File: config.mk
export PLATFORM = asap7
export DESIGN_NAME = reservation_station
export DESIGN_NICKNAME = d
export VERILOG_FILES = /design/src/rtl/reservation_station.sv
export SDC_FILE = /design/constraint.sdc
export NUM_CORES = 2
export LEC_CHECK = 0
export BUFFER_PORTS_ARGS = -buffer_cell BUFx2_ASAP7_75t_R
export CAP_MARGIN = 15
export CORE_MARGIN = 1
export CORE_UTILIZATION = 50
export CORNER = TC
export DETAILED_ROUTE_END_ITERATION = 8
export PLACE_DENSITY = 0.69
export SYNTH_ARGS = -nofsm -noshare
export SYNTH_HDL_FRONTEND = slang
export SYNTH_SLANG_ARGS = --single-unit
File: constraint.sdc
# times in ps, capacitances in fF
create_clock -name clk -period 580 [get_ports clk]
set_input_delay 0 -clock clk [delete_from_list [all_inputs] [get_ports clk]]
set_output_delay 0 -clock clk [all_outputs]
set_load 5 [all_outputs]
File: src/rtl/reservation_station.sv
// rtl/reservation_station.sv - compacting reservation station with CDB wake-up and oldest-ready issue
module reservation_station #(
  parameter int DEPTH = 4,
  parameter int TAG_W = 5
) (
  input  logic                     clk,
  input  logic                     rst_n,
  input  logic                     flush,
  input  logic                     in_valid,
  output logic                     in_ready,
  input  logic [115:0]             in_inst,
  input  logic                     cdb_valid,
  input  logic [TAG_W-1:0]         cdb_tag,
  input  logic [31:0]              cdb_data,
  output logic                     out_valid,
  input  logic                     out_ready,
  output logic [115:0]             out_inst,
  output logic [$clog2(DEPTH):0]   count
);

  localparam int CW = $clog2(DEPTH) + 1;
  localparam logic [CW-1:0] DEPTH_C = CW'(DEPTH);

  // Pending operands carry a producer tag in the low bits of vt; a s2 wake also refreshes memdata.
  function automatic logic [115:0] wake(input logic [115:0] p, input logic v,
                                        input logic [TAG_W-1:0] t, input logic [31:0] d);
    logic [115:0] r;
    r = p;
    if (!p[5] && v && (p[6 +: TAG_W] == t)) begin
      r[37:6] = d;
      r[5]    = 1'b1;
    end
    if (!p[38] && v && (p[39 +: TAG_W] == t)) begin
      r[70:39]  = d;
      r[38]     = 1'b1;
      r[115:84] = d;
    end
    return r;
  endfunction

  logic [115:0]   ent_q [DEPTH];
  logic [115:0]   ent_d [DEPTH];
  logic [CW-1:0]  count_q, count_d, count_s;
  logic           out_valid_q, out_valid_d;
  logic [115:0]   out_inst_q, out_inst_d;
  logic           found, can_sel, issue, accept;
  logic [115:0]   sel_inst;
  logic [DEPTH-1:0] shift;

  assign in_ready = (count_q < DEPTH_C) & ~flush;
  assign accept   = in_valid & in_ready;
  assign can_sel  = ~out_valid_q | out_ready;

  // Oldest ready entry wins; every slot at or above it shifts down when it leaves.
  always_comb begin
    found    = 1'b0;
    sel_inst = '0;
    shift    = '0;
    for (int i = 0; i < DEPTH; i++) begin
      if (!found && (CW'(i) < count_q) && ent_q[i][5] && ent_q[i][38]) begin
        found    = 1'b1;
        sel_inst = ent_q[i];
      end
      shift[i] = found;
    end
  end

  assign issue   = can_sel & found;
  assign count_s = count_q - {{(CW-1){1'b0}}, issue};

  always_comb begin
    out_valid_d = out_valid_q;
    out_inst_d  = out_inst_q;
    count_d     = count_s + {{(CW-1){1'b0}}, accept};
    if (issue) begin
      out_valid_d = 1'b1;
      out_inst_d  = sel_inst;
    end else if (can_sel) begin
      out_valid_d = 1'b0;
    end
    for (int i = 0; i < DEPTH; i++) begin
      if (issue && shift[i]) begin
        ent_d[i] = (i + 1 < DEPTH) ? wake(ent_q[(i + 1) % DEPTH], cdb_valid, cdb_tag, cdb_data) : '0;
      end else begin
        ent_d[i] = wake(ent_q[i], cdb_valid, cdb_tag, cdb_data);
      end
      // New packet lands at the post-shift tail, with same-cycle CDB capture.
      if (accept && (CW'(i) == count_s)) begin
        ent_d[i] = wake(in_inst, cdb_valid, cdb_tag, cdb_data);
      end
    end
    if (flush) begin
      count_d     = '0;
      out_valid_d = 1'b0;
      out_inst_d  = '0;
      for (int i = 0; i < DEPTH; i++) ent_d[i] = '0;
    end
  end

  always_ff @(posedge clk or negedge rst_n) begin
    if (!rst_n) begin
      for (int i = 0; i < DEPTH; i++) ent_q[i] <= '0;
      count_q     <= '0;
      out_valid_q <= 1'b0;
      out_inst_q  <= '0;
    end else begin
      for (int i = 0; i < DEPTH; i++) ent_q[i] <= ent_d[i];
      count_q     <= count_d;
      out_valid_q <= out_valid_d;
      out_inst_q  <= out_inst_d;
    end
  end

  assign out_valid = out_valid_q;
  assign out_inst  = out_inst_q;
  assign count     = count_q;

endmodule

-- Yosys cells after proc, flatten, opt, wreduce, memory -nomap -nowiden
Index checks and enable logic that the tools add are counted.
- flip-flop bits (word level): 584
- logic and storage cells: 137
- input bits: 159
- output and inout bits: 121
- multiplexer cells: 38
- add/subtract/negate cells: 2
- reduce and logical (&&, ||, !) cells: 61
- equality and inequality tests: 13
- magnitude comparators: 5
- bitwise operators: 6
- operator list (operator ; count):
    two-way mux 116 bit ; 14
    two-way mux 464 bit ; 1
    two-way mux 33 bit ; 10
    two-way mux 32 bit ; 5
    == test 5 bit ; 10
    logical AND 1 bit ; 39
    nonzero test 3 bit ; 5
    logical NOT 1 bit ; 13
    nonzero test 4 bit ; 2
    two-way mux 1 bit ; 7
    == test 2 x 3 -> 1 bit, first input constant ; 2
    less-than comparator 1 x 3 -> 1 bit, first input constant ; 2
    less-than comparator 2 x 3 -> 1 bit, first input constant ; 2
    adder 3 x 1 -> 3 bit ; 1
    bitwise AND 1 bit ; 3
    == test 1 x 3 -> 1 bit, first input constant ; 1
    logical NOT 3 bit ; 1
    less-than comparator 3 bit, second input constant ; 1
    two-way mux 3 bit ; 1
    subtractor 3 x 1 -> 3 bit ; 1
    inverter 1 bit ; 2
    nonzero test 2 bit ; 1
    bitwise OR 1 bit ; 1

-- Longest topological paths before layout
- word-level depth: 25
- depth in mapped cells: 12
- gate-level depth less buffers: 7

-- Worst setup path before layout
Ideal clock, no wire load.
- path type: register -> register
- start: register count_q[0] (netlist: count[0])
- end: register ent_q[410] (netlist bit)
- buffers on the path: 4
- data required time: 551.8 ps
- arrival: 356.2 ps
- setup time: 28.2 ps
- slack: 195.5 ps
- period minus slack after synthesis: 384.5 ps
- stages on the path, launching flop included: 11
- cell sequence: DFFASRHQNx1 > BUFx3 > INVx1 > AO211x2 > OA33x2 > AOI21x1 > OR4x1 > BUFx2 > BUFx4f > BUFx3 > OAI22x1
- cells in the longest elaborated chain, start to end: 25
- elaborated cells between the ends (all ways): 34
- classes of those cells: 1 x add/sub; 5 x order compare; 7 x mux; 3 x bitwise; 18 x reduce/logical
- ends and longest elaborated chain (item ; line ; source):
    start: declaration ; 43 ; logic [CW-1:0] count_q, count_d, count_s;
    start signal: assignment ; 108 ; count_q <= count_d;
    less-than comparator 1 x 3 -> 1 bit ; 60 ; if (!found && (CW'(i) < count_q) && ent_q[i][5] && ent_q[i][38]) begin
    logical AND 1 bit (2 in a row) ; 60 ;
    two-way mux 1 bit ; 60 ;
    logical NOT 1 bit ; 60 ;
    logical AND 1 bit (3 in a row) ; 60 ;
    two-way mux 1 bit ; 60 ;
    logical NOT 1 bit ; 60 ;
    logical AND 1 bit (3 in a row) ; 60 ;
    [2 not listed] ; - ;
    logical AND 1 bit (3 in a row) ; 60 ;
    two-way mux 1 bit ; 60 ;
    bitwise AND 1 bit ; 68 ; assign issue = can_sel & found;
    subtractor 3 x 1 -> 3 bit ; 69 ; assign count_s = count_q - {{(CW-1){1'b0}}, issue};
    logical NOT 3 bit ; 88 ; if (accept && (CW'(i) == count_s)) begin
    logical AND 1 bit ; 88 ;
    two-way mux 116 bit ; 88 ;
    two-way mux 464 bit ; 92 ; if (flush) begin
    end: declaration ; 41 ; logic [115:0] ent_q [DEPTH];
Several ways; a longest one is shown, not always the timed one. The select of a mux whose other input is x is not followed.
A chain may end at the register's enable or synchronous reset.

-- Worst setup path in the final report
- start: register count_q[1] (netlist: count[1])
- end: register ent_q[359] (netlist bit)
The elaborated chain is that of the path after synthesis.

==> metrics.csv <==
metric,value,unit
die_w,35.0,um
synth_flop_cell,DFFASRHQNx1,
synth_compound_area_share,33.8,%
cts_setup_buffers,0,
dp_hpwl,10500,um
fin_worst_skew,10.6,ps
synth-seq-cells,583,
holdWs,-13.0,ps
drc,0,
die_area,1230,um2
first_pass_iters,4,
die_h,35.0,um
fin_cells,5376,
fmax,1740,MHz
crit_start,count[1]$_DFF_PN0_,
wirelength,18200,um
multiInputGateArea,283,um2
synth-simple-area-share,17.1,%
synth.top_cell.area_share,40.5,%
drive_above_1_share,36.6,%
rsz0062_at_grt,no,
drv_cap,0,
yosys-top-cells-count,"DFFASRHQNx1 (583), AO21x1 (492), BUFx2 (369)",
clock_sinks,583,
finalCriticalPeriod,574,ps
area_growth,18.0,%
p_leak,501,nW
start_kind,flip-flop,
arrival,662,ps
port_buffers,279,
diodes,0,
cp.required,667,ps
finalSetupTns,0,ps
min_path_type,in -> async,
hold_viol,8,
avgSynthCellArea,0.143,um2
ir_worst_vdd,2.43,mV
cts_buffers,35,
yosys.area_share.adder,0,%
crit_fanout,65,
track_usage,17.2,%
netlist_instances,3813,
num_rows,121,
wl_per_cell,3.38,um
synth_xor_xnor_area_share,1.06,%
synth_most_common_cell,DFFASRHQNx1,
grt_overflow,0,
reg2reg_from,count[1]$_DFF_PN0_,
fin_crit_sh,99.0,%
avgViaCountPerCell,8.96,
start_util,50.6,%
worst_slew_pin_slew,299,ps
gp_congestion,0.619,
path_clk_slew,17,ps
fillers,5833,
setup-violations-final,0,
placeableCoreArea,1080,um2
yosysWarnings,1,
synthDistinctLibCells,44,
violations,hold timing,
outcome,"complete, but fails checks",
vias,48100,
cts.htree.levels,2,
synth_largest_area_cell,DFFASRHQNx1,
grt_pass1_wl,26000,um
nNetsFinal,5208,
dp.cells,4648,
syn_area,545,um2
drtIter0Drc,1378,
maxSlewViolCount,0,
ctsLongestPathBuffers,3,
p_per_area,4120,nW/um2
ys_seq_area_share,40.5,%
synth_comb_area_leader,compound AO/OA/AOI/OAI gates,
crit_type,reg -> reg,
clock_latency,99,ps
antenna_left,0,
final_util,59.7,%
synth_area_leaders,"DFFASRHQNx1 (41%), OAI22x1 (8.2%), AO21x1 (7.9%), BUFx2 (4.9%), OA211x2 (4.7%)",
grt_max_degree,163,
ys_async_sr_fraction,100,%
cts_tree,done,
ff_latch_area,221,um2
cts_root_buffer,BUFx8,
grt_pass1_vias,41400,
endpoint_kind,flip-flop,
maxSlewHeadroom,6.49,%
ios,280,
-- flip-flops by register name (all words and copies together), names as in the netlist --
name and flops:
out_valid 1, ent_q 464, out_inst 115, count 3
-- path summary, 6_finish.rpt --
kind | end | slack [ps] | cells after the start
min in group clk | ent_q[334]$_DFF_PN0_ | 5 | 5
max in group asynchronous | out_inst[84]$_DFFE_PN0P_ | 390 | 8
max reg2reg | ent_q[359]$_DFFE_PN0P_ | 6 | 10
min | ent_q[258]$_DFF_PN0_ | -13 | 6
min reg2reg | out_inst[19]$_DFFE_PN0P_ | 56 | 1
max | ent_q[359]$_DFFE_PN0P_ | 6 | 10
-- final cells by class --
class / count / share of cell area [%]
multi-input combinational: 2609 / 44.1
sequential: 583 / 34.4
timing repair buffer: 1045 / 12.6
tie: 583 / 3.97
clock buffer: 54 / 2.20
tap: 303 / 1.37
inverter: 192 / 1.31
clock inverter: 7 / 0.0884
-- power by group --
part | internal (mW) | switching, mW
combinational | 0.336 | 0.439
sequential | 0.832 | 0.0808
clock | 0.513 | 0.445
-- kinds of logic after synthesis --
group / after synthesis
xor+xnor: 36
other cells: 1
simple gates: 1030
compound gates: 1543
buf+inv: 620
flops: 583
-- per-stage QoR --
stage / setup slack [ps] / total power, mW / area, um2
after floorplan: 196 / 1.47 / 571
after global placement: 86.9 / 1.59 / 579
after detailed placement: 79.1 / 1.60 / 579
after CTS: 51.1 / 2.62 / 643
after global routing: 5.04 / 2.70 / 643
final: 5.95 / 2.65 / 643
-- timing repair --
item | 4_1_cts | 5_1_grt
endpoints found under the setup margin | 0 | 0
hold endpoints to repair | 887 | 2
hold buffers | 665 | 2
-- worst max-delay path, cell delays in order (launching register included) --
cell and delay, ps:
DFFASRHQNx1 96, NAND3x1 74, AOI221x1 54, AO21x1 43, AO21x2 58, BUFx24 53, OA211x2 69, AOI21x1 13
BUFx2 24, OAI22x1 11, BUFx2 28
-- cell usage in the layout (no fill, tap or decap), types with 3 or more instances in the layout --
cell,count
BUFx2,944
DFFASRHQNx1,583
TIEHIx1,583
AO21x1,490
OAI22x1,308
NAND2x1,267
OA211x2,220
OA21x2,210
OR3x1,202
NOR2x1,194
INVx1,191
AND4x1,127
AOI211x1,102
OA222x2,98
AND2x2,91
BUFx3,58
OR2x2,56
AND3x1,48
AOI21x1,38
BUFx16f,32
AND5x1,31
BUFx6f,31
OAI21x1,29
XOR2x2,22
AO21x2,20
BUFx8,18
XNOR2x2,14
BUFx10,14
OA22x2,9
OR4x1,6
INVx3,5
AO221x1,3
AO211x2,3
AOI22x1,3
NAND2x2,3
-- per-layer routing --
| metal | global-route usage, % | vias up | routed length, um |
|---|---|---|---|
| M5 | 2.86 | 26 | 490 |
| M1 | - | 15900 | - |
| M3 | 33.9 | 5187 | 8540 |
| M4 | 8.06 | 464 | 3620 |
| M2 | 39.9 | 26600 | 5500 |
| M6 | 0.0400 | 2 | 37 |
| M7 | 0.0452 | - | 5 |
Note: power is estimated with default switching activity, not from simulation.
